File: src/rtl/bmem_fetch_buffer.sv
// Instruction prefetch buffer between IF and boot memory: fetches sequential words into an
// address-tagged FIFO, serves IF hits from the head, and retries fetches dropped by the port.
module bmem_fetch_buffer #(
  parameter int unsigned     XLEN      = 32,
  parameter int unsigned     DEPTH     = 4,
  parameter logic [XLEN-1:0] BMEM_BASE = 32'h0000_1000,
  parameter logic [XLEN-1:0] BMEM_SIZE = 32'h0000_1000
) (
  input  logic            clk,
  input  logic            rst_n,
  input  logic            if_req_i,
  input  logic [XLEN-1:0] if_addr_i,
  input  logic            if_kill_i,
  output logic            if_ack_o,
  output logic [XLEN-1:0] if_rdata_o,
  output logic            bmem_req_o,
  output logic [XLEN-1:0] bmem_addr_o,
  input  logic            bmem_ack_i,
  input  logic [XLEN-1:0] bmem_rdata_i
);

  localparam int unsigned     PtrW      = (DEPTH > 1) ? $clog2(DEPTH) : 1;
  localparam int unsigned     CntW      = $clog2(DEPTH + 1);
  localparam logic [XLEN-1:0] InstrNop  = XLEN'(32'h0000_0013);
  localparam logic [XLEN:0]   RegionEnd = {1'b0, BMEM_BASE} + {1'b0, BMEM_SIZE};

  typedef enum logic [1:0] {StIdle, StIssue, StResp} state_e;

  state_e          st_q, st_d;
  logic [XLEN-1:0] fetch_addr_q, fetch_addr_d;
  logic            run_q, run_d;
  logic [PtrW-1:0] wr_ptr_q, wr_ptr_d, rd_ptr_q, rd_ptr_d;
  logic [CntW-1:0] count_q, count_d;
  logic            if_ack_q, if_ack_d;
  logic [XLEN-1:0] if_rdata_q, if_rdata_d;
  logic [XLEN-1:0] fifo_addr_q [DEPTH];
  logic [XLEN-1:0] fifo_data_q [DEPTH];

  logic            eval, hit, pending, redirect, flush, push;
  logic [XLEN:0]   fetch_inc;

  function automatic logic in_region(input logic [XLEN-1:0] a);
    return (a >= BMEM_BASE) && ({1'b0, a} < RegionEnd);
  endfunction

  // A request is not re-evaluated while its ack is showing, so a held request cannot pop twice.
  assign eval      = if_req_i & ~if_ack_q & ~if_kill_i;
  assign hit       = eval && (count_q != '0) && (fifo_addr_q[rd_ptr_q] == if_addr_i);
  assign pending   = eval && (count_q == '0) && (st_q != StIdle) && (fetch_addr_q == if_addr_i);
  assign redirect  = eval && !hit && !pending && in_region(if_addr_i);
  assign flush     = if_kill_i | redirect;
  assign push      = (st_q == StResp) && bmem_ack_i && !flush;
  assign fetch_inc = {1'b0, fetch_addr_q} + (XLEN+1)'(4);

  always_comb begin
    fetch_addr_d = fetch_addr_q;
    run_d        = run_q;
    wr_ptr_d     = wr_ptr_q;
    rd_ptr_d     = rd_ptr_q;
    count_d      = count_q;
    if (flush) begin
      wr_ptr_d = '0;
      rd_ptr_d = '0;
      count_d  = '0;
    end else begin
      if (push) wr_ptr_d = wr_ptr_q + PtrW'(1);
      if (hit)  rd_ptr_d = rd_ptr_q + PtrW'(1);
      count_d = count_q + CntW'(push) - CntW'(hit);
    end
    // Prefetch only runs between a redirect and the next kill or address-space carry.
    if (if_kill_i) begin
      run_d = 1'b0;
    end else if (redirect) begin
      fetch_addr_d = if_addr_i;
      run_d        = 1'b1;
    end else if (push) begin
      fetch_addr_d = fetch_inc[XLEN-1:0];
      if (fetch_inc[XLEN]) run_d = 1'b0;
    end
    if_ack_d   = hit;
    if_rdata_d = hit ? fifo_data_q[rd_ptr_q] : if_rdata_q;
  end

  always_comb begin
    st_d = st_q;
    if (if_kill_i) begin
      st_d = StIdle;
    end else if (redirect) begin
      st_d = StIssue;
    end else begin
      unique case (st_q)
        StIdle: begin
          if ((count_q < CntW'(DEPTH)) && run_q && in_region(fetch_addr_q)) st_d = StIssue;
        end
        StIssue: st_d = StResp;
        StResp: begin
          if (!bmem_ack_i) begin
            st_d = StIssue;
          end else if ((count_d < CntW'(DEPTH)) && run_d && in_region(fetch_addr_d)) begin
            st_d = StIssue;
          end else begin
            st_d = StIdle;
          end
        end
        default: st_d = StIdle;
      endcase
    end
  end

  always_comb begin
    bmem_req_o  = (st_q == StIssue);
    bmem_addr_o = (st_q == StIssue) ? fetch_addr_q : '0;
    if_ack_o    = if_ack_q;
    if_rdata_o  = if_rdata_q;
  end

  always_ff @(posedge clk) begin
    if (!rst_n) begin
      st_q         <= StIdle;
      fetch_addr_q <= '0;
      run_q        <= 1'b0;
      wr_ptr_q     <= '0;
      rd_ptr_q     <= '0;
      count_q      <= '0;
      if_ack_q     <= 1'b0;
      if_rdata_q   <= InstrNop;
    end else begin
      st_q         <= st_d;
      fetch_addr_q <= fetch_addr_d;
      run_q        <= run_d;
      wr_ptr_q     <= wr_ptr_d;
      rd_ptr_q     <= rd_ptr_d;
      count_q      <= count_d;
      if_ack_q     <= if_ack_d;
      if_rdata_q   <= if_rdata_d;
    end
  end

  // Entry contents need no reset: count gates every read.
  always_ff @(posedge clk) begin
    if (rst_n && push) begin
      fifo_addr_q[wr_ptr_q] <= fetch_addr_q;
      fifo_data_q[wr_ptr_q] <= bmem_rdata_i;
    end
  end

endmodule

File: config.mk
export PLATFORM = ihp-sg13g2
export DESIGN_NAME = bmem_fetch_buffer
export DESIGN_NICKNAME = d
export VERILOG_FILES = /design/src/rtl/bmem_fetch_buffer.sv
export SDC_FILE = /design/constraint.sdc
export NUM_CORES = 1
export LEC_CHECK = 0
export CAP_MARGIN = 10
export CORE_UTILIZATION = 30
export CTS_BUF_LIST = sg13g2_buf_16
export DETAILED_ROUTE_END_ITERATION = 12
export DONT_BUFFER_PORTS = 1
export GPL_TIMING_DRIVEN = 0
export HOLD_SLACK_MARGIN = 0.06
export PLACE_DENSITY = 0.57
export SLEW_MARGIN = 20
export SYNTH_ARGS = -nofsm -noshare
export SYNTH_HDL_FRONTEND = slang
export SYNTH_SLANG_ARGS = --single-unit
File: constraint.sdc
create_clock -name clk -period 3.12 [get_ports clk]
set_input_delay 0.78 -clock clk [delete_from_list [all_inputs] [get_ports clk]]
set_output_delay 0.78 -clock clk [all_outputs]
set_load 0.05 [all_outputs]
Word-level counts from Yosys, hierarchy flattened

Memory sizes are Yosys's and may differ from the RTL's. A register that Yosys moved wholly into a read port is not among the register bits.
Cells that the tools add are included.

Flip-flop bits (word level): 43
RAM bits: 256
Logic and storage cells: 82
Memories: 2

Memory list:

| name        | depth | bits a word | rd ports | clocked after Yosys merged registers in | write ports | line | source |
|---|---|---|---|---|---|---|---|
| fifo_addr_q | 4     | 32          | 1        | 1                                       | 1           | 36   | `logic [XLEN-1:0] fifo_addr_q [DEPTH];` |
| fifo_data_q | 4     | 32          | 1        | 1                                       | 1           | 37   | `logic [XLEN-1:0] fifo_data_q [DEPTH];` |

Add/sub/neg operators: 5
$lt $le $gt $ge: 8
Equality and inequality tests: 6
Mux-type cells: 18
Bitwise logic cells: 6
Reductions and logical operators: 29

Operators by type and width:

| cell                    | number |
|---|---|
| $mux W32                | 4 |
| $ge A32 B13 Y1 const B  | 3 |
| $lt A32 B14 Y1 const B  | 3 |
| $eq A32 B32 Y1          | 2 |
| $add A32 B3 Y33 const B | 1 |
| $logic_and A1 B1 Y1     | 18 |
| $mux W1                 | 9 |
| $lt A3 B3 Y1 const B    | 2 |
| $mux W2                 | 3 |
| $pmux W2 S3             | 1 |
| $add A2 B1 Y2 const B   | 2 |
| $logic_not A1 Y1        | 4 |
| $reduce_or A2 Y1        | 2 |
| $add A3 B1 Y3           | 1 |
| $logic_not A3 Y1        | 1 |
| $mux W3                 | 1 |
| $ne A3 B3 Y1 const B    | 1 |
| $not A1 Y1              | 3 |
| $reduce_bool A3 Y1      | 1 |
| $reduce_or A3 Y1        | 1 |
| $sub A3 B1 Y3           | 1 |
| $and A1 B1 Y1           | 2 |
| $eq A2 B1 Y1 const B    | 1 |
| $eq A2 B2 Y1 const B    | 1 |
| other kinds (4)         | 4 |

Longest topological paths before layout

Gate-level depths: netlist of run 1.

Word-level depth: 22
Mapped depth: 14
Gate-level depth less buffers: 8

Worst setup path before layout of run 1

OpenSTA, ideal clock, no wires.

Path kind: input -> register
Start: input port if_addr_i[10]
End: memory fifo_addr_q[2][2]
Data arrival time: 2.249 ns
Data required time: 2.998 ns
Setup slack: 0.748 ns
Stages on the path: 13
Buffers on the path: 5
Cell sequence: xor2_1 > nor4_1 > and2_1 > and4_1 > buf_1 > or2_1 > buf_1 > o21ai_1 > buf_4 > nor4_2 > buf_8 > buf_16 > mux2_1

Word-level cells in the longest chain between the ends: 12
Elaborated cells on any way between the ends: 18

Ends and longest elaborated chain:

| element                                                                | line | source |
|---|---|---|
| from (decl)                                                            | 12   | `input logic [XLEN-1:0] if_addr_i,` |
| parallel branches: the longest is 5 deep, another holds $ge A32 B13 Y1 | --   |  |
| $logic_and A1 B1 Y1 *                                                  | 50   | `assign redirect = eval && !hit && !pending && in_region(if_addr_i);` |
| $or A1 B1 Y1 *                                                         | 51   | `assign flush = if_kill_i \| redirect;` |
| $logic_not A1 Y1 *                                                     | 52   | `assign push = (st_q == StResp) && bmem_ack_i && !flush;` |
| $logic_and A1 B1 Y1 *                                                  | 52   |  |
| $logic_and A1 B1 Y1 *                                                  | 141  | `if (rst_n && push) begin` |
| $mux W1 *                                                              | 141  |  |
| $mux W1 (not written as such) *                                        | 142  | `fifo_addr_q[wr_ptr_q] <= fetch_addr_q;` |
| to (decl)                                                              | 36   |  |

Every way passes the cells marked *.

==> impl_metrics.yaml, run 1 <==
outcome:
  status: "finished, final reports clean"
synthesis:
  syn_avg_cell_area_sq_um: 24.0
  netlist_instances: 1254
  yosysMostFrequentCell: "dfrbpq_1"
  ys.flop_type: "dfrbpq_1"
  yosysWarnings: 1
  synth_top_cell_area_share_pct: 54.1
  ys_types: 34
  synth_area_sq_um: 30100
  synth_common_cells: "dfrbpq_1, mux2_1, nand2_1"
  synthTopCellsByArea: "dfrbpq_1, mux2_1, mux4_1"
  ys_seq_area_share_pct: 54.1
  synth_top_area_cell: "dfrbpq_1"
  ys_ff_latch: 333
setup_path:
  cp_cell_sequence: "buf_16, buf_16, buf_4, mux4_1, xnor2_1, nand4_1, nor4_2, and4_1, buf_8, buf_4, o21ai_1, buf_4, nor3_2, buf_8, buf_4, buf_8, buf_2, mux2_1"
  worst-path-max-fanout: 8
  cp-endpoint: "fifo_data_q[1][15]$_DFFE_PP_"
  crit_family: "buffers and inverters"
  cpMostUsedCell: "buf_4"
  critPathBufInv: 10
  critical_path_depth: 18
  end_kind: "register"
  r2r-end: "fifo_data_q[1][15]$_DFFE_PP_"
  rrSetupSlack_ps: 130
  cp_slowest_stage_delay_ps: 300
  reg2reg_depth: 18
  worst_path_max_delay_cell: "mux4_1"
  crit_arrival_ps: 3160
  path_class: "register to register"
  critPathRequiredTime_ps: 3280
  startpoint_type: "register"
pwr:
  p_total_mw: 9.91
  p_per_area_nw_per_um2: 275
  power.internal_mw: 8.47
  vdd_drop_max_mv: 9.88
  power_frac_clock_pct: 40.5
  p_leak_nw: 4180
  swShare_pct: 14.5
  pwr-share-comb_pct: 1.1
  seq_power_share_pct: 58.4
  switchingPower_mw: 1.43
floorplan:
  coreArea_sq_um: 99200
  placementRows: 83
  tap_cells: 0
  start_util_pct: 30.4
  die_w_microns: 352
  boundaryPins: 135
  die_h_microns: 352
  design.die.area_sq_um: 124000
timing:
  rsz0062_at_grt: "no"
  maxSlewViolCount: 0
  fin_crit_sh_pct: 96.0
  max_freq_ghz: 0.334
  setup_ws_ps: 126
  drv_fanout: 0
  relSlewSlack_pct: 76.8
  fin_skew_ps: 10.7
  setup_viol: 0
  fin_crit_ps: 2990
  tightest_slew_ps: 583
  hold_viol_final: 0
grt:
  grt_max_degree: 11
  track_usage_pct: 6.84
  grt_pass1_wl_microns: 93600
  grt_use_metal2_pct: 14.7
  grt_pass1_vias: 11200
  antenna_found_initial: 0
  metal3_usage_pct: 12.6
  metal4_usage_pct: 0.116
  grt-ovfl-total: 0
  busiest_layer: "Metal2"
clocking:
  cts_buffers: 51
  hold_buffers: 0
  path_clk_slew_ps: 20
  cts_tree: "done"
  cts.htree.levels: 3
  clock_sinks: 333
  cts_buffer_depth: 3
  root_buffer: "buf_16"
  clock_latency_ps: 280
routing:
  wl_per_cell_microns: 37.6
  drt_iter0_markers: 369
  ant_nets: 0
  firstDrtPassIters: 4
  viasPerCell: 5.93
  num_vias: 10300
  wirelength_microns: 65200
  remaining_drc_errors: 0
layout:
  syn2layout_area_growth_pct: 19.5
  drive_above_1_share_pct: 8.07
  diodes: 0
  final_cell_count_no_fill: 1734
  final_nets: 1798
place:
  gp_congestion: 0.496
  io_buffers: 0
  dp_hpwl_microns: 51900
  place_ws_ps: -1350
  dp.cells: 1670
flow_run:
  maxCapViolCount: 0
min_path:
  hold_class: "register to register"
cells by family (layout without fill, tap and decap cells):
family,count (synthesis),in the layout,synth area share (%)
AOI/OAI and AO/OA,73,73,2.25
xor gates and xnor gates,91,91,4.38
buffers and inverters,127,275,5.99
DFF,333,333,54.1
muxes,337,337,24.4
other,1,333,0.0241
and+or+nand+nor,292,292,8.80
layout make-up:
type / instances / area, sq um
clock buffer: 57 / 2590
fill: 6075 / 63200
clock inverter: 1 / 10.9
buffer: 111 / 1720
inverter: 16 / 87.1
multi-input combinational: 793 / 12000
sequential: 333 / 16300
tie: 333 / 2420
timing repair buffer: 90 / 880
power by group through the flow:
stage	Sequential (mW)	Clock, mW	Combinational (mW)
after floorplan	5.83	0	0.0808
after global placement	5.83	0	0.0986
after detailed placement	5.83	0	0.103
after CTS	5.79	4.04	0.103
after global routing	5.78	4.19	0.124
final	5.79	4.01	0.110
per-layer routing:
metal,wire length [microns],vias to the layer above
Metal5,0,-
Metal1,-,5408
Metal2,30900,4766
Metal4,1030,0
Metal3,33300,116
worst reg2reg max path: cells and delay by family (launching register included):
family,cells,stage delay [ps]
AND/OR/NAND/NOR,4,650
flip-flops,1,210
AO/OA/AOI/OAI,1,90
XOR/XNOR,1,170
multiplexers,2,510
buffers and inverters,10,1230
how the worst min path moves through the flow:
stage	startpoint	end	cells past startpoint	slack (ps)
after floorplan	run_q$_SDFF_PN0_	run_q$_SDFF_PN0_	2	280
after global placement	run_q$_SDFF_PN0_	run_q$_SDFF_PN0_	2	300
after detailed placement	run_q$_SDFF_PN0_	run_q$_SDFF_PN0_	2	310
after CTS	fifo_addr_q[0][25]$_DFFE_PP_	fifo_addr_q[0][25]$_DFFE_PP_	1	320
after global routing	fifo_data_q[3][1]$_DFFE_PP_	fifo_data_q[3][1]$_DFFE_PP_	1	320
final	fifo_addr_q[0][25]$_DFFE_PP_	fifo_addr_q[0][25]$_DFFE_PP_	1	310
cells in the final DEF, fill, tap and decap left out, types with 17 or more instances in the layout:
cell      count
buf_8        23
buf_16       72
nand4_1      20
a21oi_1      49
dfrbpq_1    333
nand3_1      21
buf_1       124
nand2_1      92
mux2_1      275
xnor2_1      75
nor2_1       41
mux4_1       62
nor4_1       18
o21ai_1      19
and2_1       42
buf_4        22
tiehi       333
buf_2        17
through the flow:
stage | area (sq um) | TNS [ps] | utilization, % | hold slack [ps]
global placement | 32500 | 0 | 32.8 | 304
detailed placement | 33100 | -253330 | 33.4 | 309
finish | 36000 | 0 | 36.3 | 314
global route | 36000 | 0 | 36.3 | 323
CTS | 35900 | 0 | 36.2 | 316
floorplan | 32500 | 0 | - | 283
sequential cells by signal (all words and copies together), names as in the netlist, named ones only:
signal	flops
count_q	3
fetch_addr_q	32
fifo_addr_q	128
fifo_data_q	128
if_ack_o	1
if_rdata_o	32
rd_ptr_q	2
run_q	1
st_q	2
wr_ptr_q	2
what timing repair did:
| item | 4_1_cts | 5_1_grt |
|---|---|---|
| setup buffers | 1 | 3 |
| endpoints found under the setup margin | 297 | 187 |
| gates resized for setup | 47 | 14 |
| pin swaps | 3 | 7 |
Power figures use the tool's default switching activity.
==> run 2: changes to the inputs <==
--- a/config.mk
+++ b/config.mk
@@ -5,14 +5,14 @@
 export SDC_FILE = /design/constraint.sdc
 export NUM_CORES = 1
 export LEC_CHECK = 0
+export BUFFER_PORTS_ARGS = -buffer_cell sg13g2_buf_2
 export CAP_MARGIN = 10
 export CORE_UTILIZATION = 30
 export CTS_BUF_LIST = sg13g2_buf_16
 export DETAILED_ROUTE_END_ITERATION = 12
-export DONT_BUFFER_PORTS = 1
 export GPL_TIMING_DRIVEN = 0
 export HOLD_SLACK_MARGIN = 0.06
-export PLACE_DENSITY = 0.57
+export PLACE_DENSITY = 0.58
 export SLEW_MARGIN = 20
 export SYNTH_ARGS = -nofsm -noshare
 export SYNTH_HDL_FRONTEND = slang
==> constraint.sdc (replaced) <==
create_clock -name clk -period 3.37 [get_ports clk]
set_input_delay 0.8425 -clock clk [delete_from_list [all_inputs] [get_ports clk]]
set_output_delay 0.8425 -clock clk [all_outputs]
set_load 0.05 [all_outputs]
==> run 2 against run 1 <==
Compared with the run above: combinational power grew 41%; sequential share of layout area shrank 1.3 points; sequential cell count is the same; setup slack gained 29 ps; clock power shrank 7.5%; core utilization grew 1.1 points; total power shrank 6.9%; wire length grew 1.9%; critical path depth is the same; first-iteration DRC count grew 37%; die area is the same.
==> impl_metrics.yaml, run 2 (synthesized netlist as in run 1, its figures left out) <==
pwr:
  vdd_drop_max_mv: 3.26
  p_leak_nw: 4120
  p_per_area_nw_per_um2: 249
grt:
  grt_pass1_vias: 11900
  grt-ovfl-total: 0
  track_usage_pct: 6.95
  antenna_found_initial: 0
  grt_max_degree: 9
  grt_pass1_wl_microns: 95600
clocking:
  root_buffer: "buf_16"
  hold_buffers: 0
  clock_latency_ps: 280
  cts_buffer_depth: 3
  cts.htree.levels: 3
  path_clk_slew_ps: 20
  cts_tree: "done"
  cts_buffers: 51
  clock_sinks: 333
routing:
  wirelength_microns: 66500
  ant_nets: 0
  dr_wl_metal3_microns: 33900
  firstDrtPassIters: 5
  wl_metal4_microns: 1110
  num_vias: 10900
  remaining_drc_errors: 0
  wl_per_cell_microns: 35.6
  viasPerCell: 5.85
  drt-metal2-wl_microns: 31400
  drt_iter0_markers: 505
place:
  dp_hpwl_microns: 52800
  io_buffers: 133
  gp_congestion: 0.511
  place_ws_ps: -1050
layout:
  final_cell_mix: "dfrbpq_1, tiehi, mux2_1, buf_2, buf_1"
  fillers: 6038
  final_core_util_pct: 37.4
  largest_registers: "fifo_addr_q: 128 flops, fifo_data_q: 128 flops"
  final_nets: 1930
  diodes: 0
  drive_above_1_share_pct: 14.4
  syn2layout_area_growth_pct: 23.2
floorplan:
  boundaryPins: 135
  placementRows: 83
  design.die.area_sq_um: 124000
  tap_cells: 0
  die_w_microns: 352
  coreArea_sq_um: 99200
  start_util_pct: 30.4
  die_h_microns: 352
timing:
  maxSlewViolCount: 0
  fin_crit_sh_pct: 95.4
  setup_viol: 0
  fin_crit_ps: 3220
  drv_fanout: 0
  rsz0062_at_grt: "no"
  hold_viol_final: 0
  setup_ws_ps: 155
  relSlewSlack_pct: 77.4
  hold_ws_ps: 293
  fin_skew_ps: 12.8
  max_freq_ghz: 0.311
  tightest_slew_ps: 567
setup_path:
  worst_path_max_delay_cell: "mux4_1"
  crit_family: "buffers and inverters"
  end_kind: "register"
  crit_arrival_ps: 3370
  path_class: "register to register"
  critPathBufInv: 10
  cp_slowest_stage_delay_ps: 310
  worst-path-max-fanout: 8
  critPathRequiredTime_ps: 3520
  cp_cell_sequence: "buf_16, buf_8, buf_4, mux4_1, xnor2_1, nand3_1, nor3_2, and4_1, buf_8, buf_2, o21ai_1, buf_4, or2_1, buf_4, buf_2, buf_8, buf_1, mux2_1"
  startpoint_type: "register"
min_path:
  hold_class: "register to register"
outcome:
  status: "finished, final reports clean"
flow_run:
  maxCapViolCount: 0
==> run 2: cell count changes in the layout (fill, tap and decap cells not counted), sizes merged <==
| cell | delta |
|---|---|
| buf | +132 |
==> run 2: through the flow <==
| step | power (mW) | setup TNS, ps | area, sq um | std cells |
|---|---|---|---|---|
| 2_1_floorplan | 5.48 | 0 | 32500 | 1586 |
| 3_3_place_gp | 5.54 | 0 | 33700 | 1719 |
| 3_5_place_dp | 5.55 | -168050 | 34400 | 1805 |
| 4_1_cts | 9.24 | 0 | 37000 | 1864 |
| 5_1_grt | 9.41 | 0 | 37100 | 1866 |
| 6_report | 9.22 | 0 | 37100 | 1866 |
==> run 2: final cells by class <==
class | count | area (sq um) | share of cell area [%]
Tie cell | 333 | 2420 | 6.51
Sequential cell | 333 | 16300 | 44.0
Multi-Input combinational cell | 793 | 12000 | 32.4
Buffer | 111 | 1720 | 4.63
Clock buffer | 57 | 2590 | 6.97
Clock inverter | 1 | 10.9 | 0.0293
Inverter | 16 | 87.1 | 0.235
Timing Repair Buffer | 222 | 1970 | 5.32
==> run 2: tightest hold or removal path: cells and delay by family (launching register included) <==
kind	cells	cell delay [ps]
DFF	1	170
AOI/OAI and AO/OA	1	50
and+or+nand+nor	1	30
==> run 2: worst paths after layout <==
check,from,end,slack [ps],cells after the start
worst max-delay path,register,fifo_data_q[3][15]$_DFFE_PP_,150,18
worst min-delay path,if_rdata_o[20]$_SDFFE_PN0P_,if_rdata_o[20]$_SDFFE_PN0P_,290,2
worst max register to register,register,fifo_data_q[3][15]$_DFFE_PP_,150,18
worst min register to register,if_rdata_o[20]$_SDFFE_PN0P_,if_rdata_o[20]$_SDFFE_PN0P_,290,2
==> run 2: per-layer routing <==
layer	share of wire [%]	track usage, %	vias to the layer above
Metal1	-	-	5680
Metal3	51	12.9	148
Metal2	47	15.0	5088
Metal4	1.7	0.0512	4
Metal5	0.038	0	-
==> run 2: repair_timing <==
| item | CTS | global route |
|---|---|---|
| gates resized for setup | 27 | 10 |
| endpoints found under the setup margin | 253 | 168 |
| cloned | 0 | 0 |
| setup buffers | 1 | 2 |
| pin swaps | 1 | 2 |
==> run 2: where the power goes <==
part	internal [mW]	switching, mW
Combinational	0.0461	0.109
Sequential	5.36	0.00159
Clock	2.46	1.25
==> run 3: changes to the inputs <==
--- a/config.mk
+++ b/config.mk
@@ -7,12 +7,13 @@
 export LEC_CHECK = 0
 export BUFFER_PORTS_ARGS = -buffer_cell sg13g2_buf_2
 export CAP_MARGIN = 10
+export CORE_ASPECT_RATIO = 1.25
 export CORE_UTILIZATION = 30
 export CTS_BUF_LIST = sg13g2_buf_16
 export DETAILED_ROUTE_END_ITERATION = 12
 export GPL_TIMING_DRIVEN = 0
 export HOLD_SLACK_MARGIN = 0.06
-export PLACE_DENSITY = 0.58
+export PLACE_DENSITY = 0.6
 export SLEW_MARGIN = 20
 export SYNTH_ARGS = -nofsm -noshare
 export SYNTH_HDL_FRONTEND = slang
==> constraint.sdc (replaced) <==
create_clock -name clk -period 2.9 [get_ports clk]
set_input_delay 0.725 -clock clk [delete_from_list [all_inputs] [get_ports clk]]
set_output_delay 0.725 -clock clk [all_outputs]
set_load 0.05 [all_outputs]
==> run 3 against run 2 <==
Compared with the run above: die area rose by 0.11%; non-clock buffer count rose by 11; global-route usage rose by 0.062 points; combinational power rose by 17%; cell count rose by 0.59%; largest power group unchanged; sequential cell count did not move; critical path depth fell by 1.
==> impl_metrics.yaml, run 3 (synthesized netlist as in run 1, its figures left out) <==
outcome:
  status: "finished, final reports clean"
pwr:
  p_total_mw: 10.7
  p_per_area_nw_per_um2: 283
  p_leak_nw: 4120
  vdd_drop_max_mv: 4.66
setup_path:
  crit_arrival_ps: 2940
  worst-path-max-fanout: 8
  rrSetupSlack_ps: 120
  end_kind: "register"
  path_class: "register to register"
  critPathRequiredTime_ps: 3060
  startpoint_type: "register"
  r2r-end: "fifo_addr_q[2][8]$_DFFE_PP_"
  reg2reg_depth: 17
grt:
  grt-ovfl-total: 0
  track_usage_pct: 7.02
  antenna_found_initial: 0
  grt_max_degree: 9
  grt_pass1_wl_microns: 97200
  grt_pass1_vias: 12000
clocking:
  cts_buffers: 51
  cts_tree: "done"
  clock_sinks: 333
  path_clk_slew_ps: 20
  clock_latency_ps: 290
  root_buffer: "buf_16"
  cts.htree.levels: 3
  cts_buffer_depth: 3
layout:
  drive_above_1_share_pct: 15.2
  final_nets: 1941
  syn2layout_area_growth_pct: 25.6
  final_cell_count_no_fill: 1877
  final_core_util_pct: 38.1
  largest_registers: "fifo_addr_q: 128 flops, fifo_data_q: 128 flops"
  final_cell_mix: "tiehi, dfrbpq_1, mux2_1, buf_2, buf_1"
  fillers: 5983
  layout_commonest_cell: "tiehi"
  diodes: 0
min_path:
  min_from: "if_rdata_o[27]$_SDFFE_PN0P_"
  worstHoldEndpoint: "if_rdata_o[27]$_SDFFE_PN0P_"
  hold_class: "register to register"
  hold_path_depth: 2
routing:
  firstDrtPassIters: 5
  drt_iter0_markers: 545
  ant_nets: 0
  dr_wl_metal3_microns: 31400
  wl_metal4_microns: 1960
  wirelength_microns: 66400
  wl_per_cell_microns: 35.4
  remaining_drc_errors: 0
  viasPerCell: 5.87
  num_vias: 11000
  drt-metal2-wl_microns: 33100
timing:
  hold_viol_final: 0
  rsz0062_at_grt: "no"
  max_freq_ghz: 0.360
  drv_fanout: 0
  relSlewSlack_pct: 73.3
  fin_tns_setup_ps: 0
  setup_viol: 0
  tightest_slew_ps: 669
  maxSlewViolCount: 0
  fin_skew_ps: 11.0
  fin_crit_sh_pct: 95.9
  fin_crit_ps: 2780
  setup_ws_ps: 120
place:
  place_ws_ps: -1680
  dp.cells: 1805
  io_buffers: 133
  gp_congestion: 0.525
  dp_hpwl_microns: 51900
floorplan:
  start_util_pct: 30.3
  die_h_microns: 389
  tap_cells: 0
  design.die.area_sq_um: 124000
  coreArea_sq_um: 99400
  placementRows: 93
  die_w_microns: 318
  boundaryPins: 135
flow_run:
  maxCapViolCount: 0
==> run 3: worst max path at each step <==
| stage | startpoint | end | slack, ps | depth (start not counted) |
|---|---|---|---|---|
| finish | register | fifo_addr_q[2][8]$_DFFE_PP_ | 120 | 17 |
| global route | register | fifo_addr_q[2][20]$_DFFE_PP_ | 0.9 | 17 |
| CTS | register | fifo_data_q[0][29]$_DFFE_PP_ | 10 | 18 |
| detailed placement | register | fifo_data_q[2][0]$_DFFE_PP_ | -1680 | 18 |
| global placement | if_addr_i[10] | fifo_data_q[0][28]$_DFFE_PP_ | 50 | 14 |
| floorplan | if_addr_i[10] | fifo_addr_q[2][2]$_DFFE_PP_ | 580 | 13 |
==> run 3: worst max-delay path, stage by stage (launching register included) <==
cell and delay [ps]:
dfrbpq_2 200, buf_16 90, buf_16 70, buf_4 170
mux4_1 300, xnor2_1 150, nand4_1 180, nor3_2 220
and4_2 240, buf_8 110, o21ai_1 70, buf_4 120
nor4_2 170, buf_8 120, buf_16 90, buf_16 80
buf_8 90, mux2_1 170
==> run 3: where the power goes <==
group	internal [mW]	total [mW]	switching (mW)
Clock	2.86	4.32	1.45
Sequential	6.22	6.23	0.00189
Combinational	0.0551	0.181	0.126
Total	9.14	10.7	1.58
==> run 3: routing by layer <==
| layer | track usage, % | share of wire, % | up-vias |
|---|---|---|---|
| Metal1 | - | - | 5702 |
| Metal2 | 16.5 | 50 | 5111 |
| Metal3 | 11.8 | 47 | 196 |
| Metal4 | 0.191 | 3.0 | 4 |
| Metal5 | 0 | 0.060 | - |
==> run 3: repair_timing <==
item / 4_1_cts / 5_1_grt
endpoints found under the setup margin: 327 / 265
setup buffers: 13 / 2
pin swaps: 9 / 7
gates cloned: 0 / 0
gates resized for setup: 97 / 16
hold buffers: 0 / 0
==> run 3: layout make-up <==
| type | count | area (sq um) | share of cell area [%] |
|---|---|---|---|
| clock buffer | 57 | 2590 | 6.83 |
| timing repair buffer | 234 | 2700 | 7.14 |
| inverter | 16 | 87.1 | 0.230 |
| sequential | 333 | 16300 | 43.1 |
| tie | 333 | 2420 | 6.39 |
| multi-input combinational | 793 | 12000 | 31.7 |
| buffer | 110 | 1710 | 4.53 |
| clock inverter | 1 | 10.9 | 0.0288 |
==> run 3: metrics by stage <==
stage	instance area, sq um	hold WS (ps)
detailed placement	34400	287
global route	37800	307
floorplan	32500	283
global placement	33700	287
finish	37800	292
CTS	37600	298
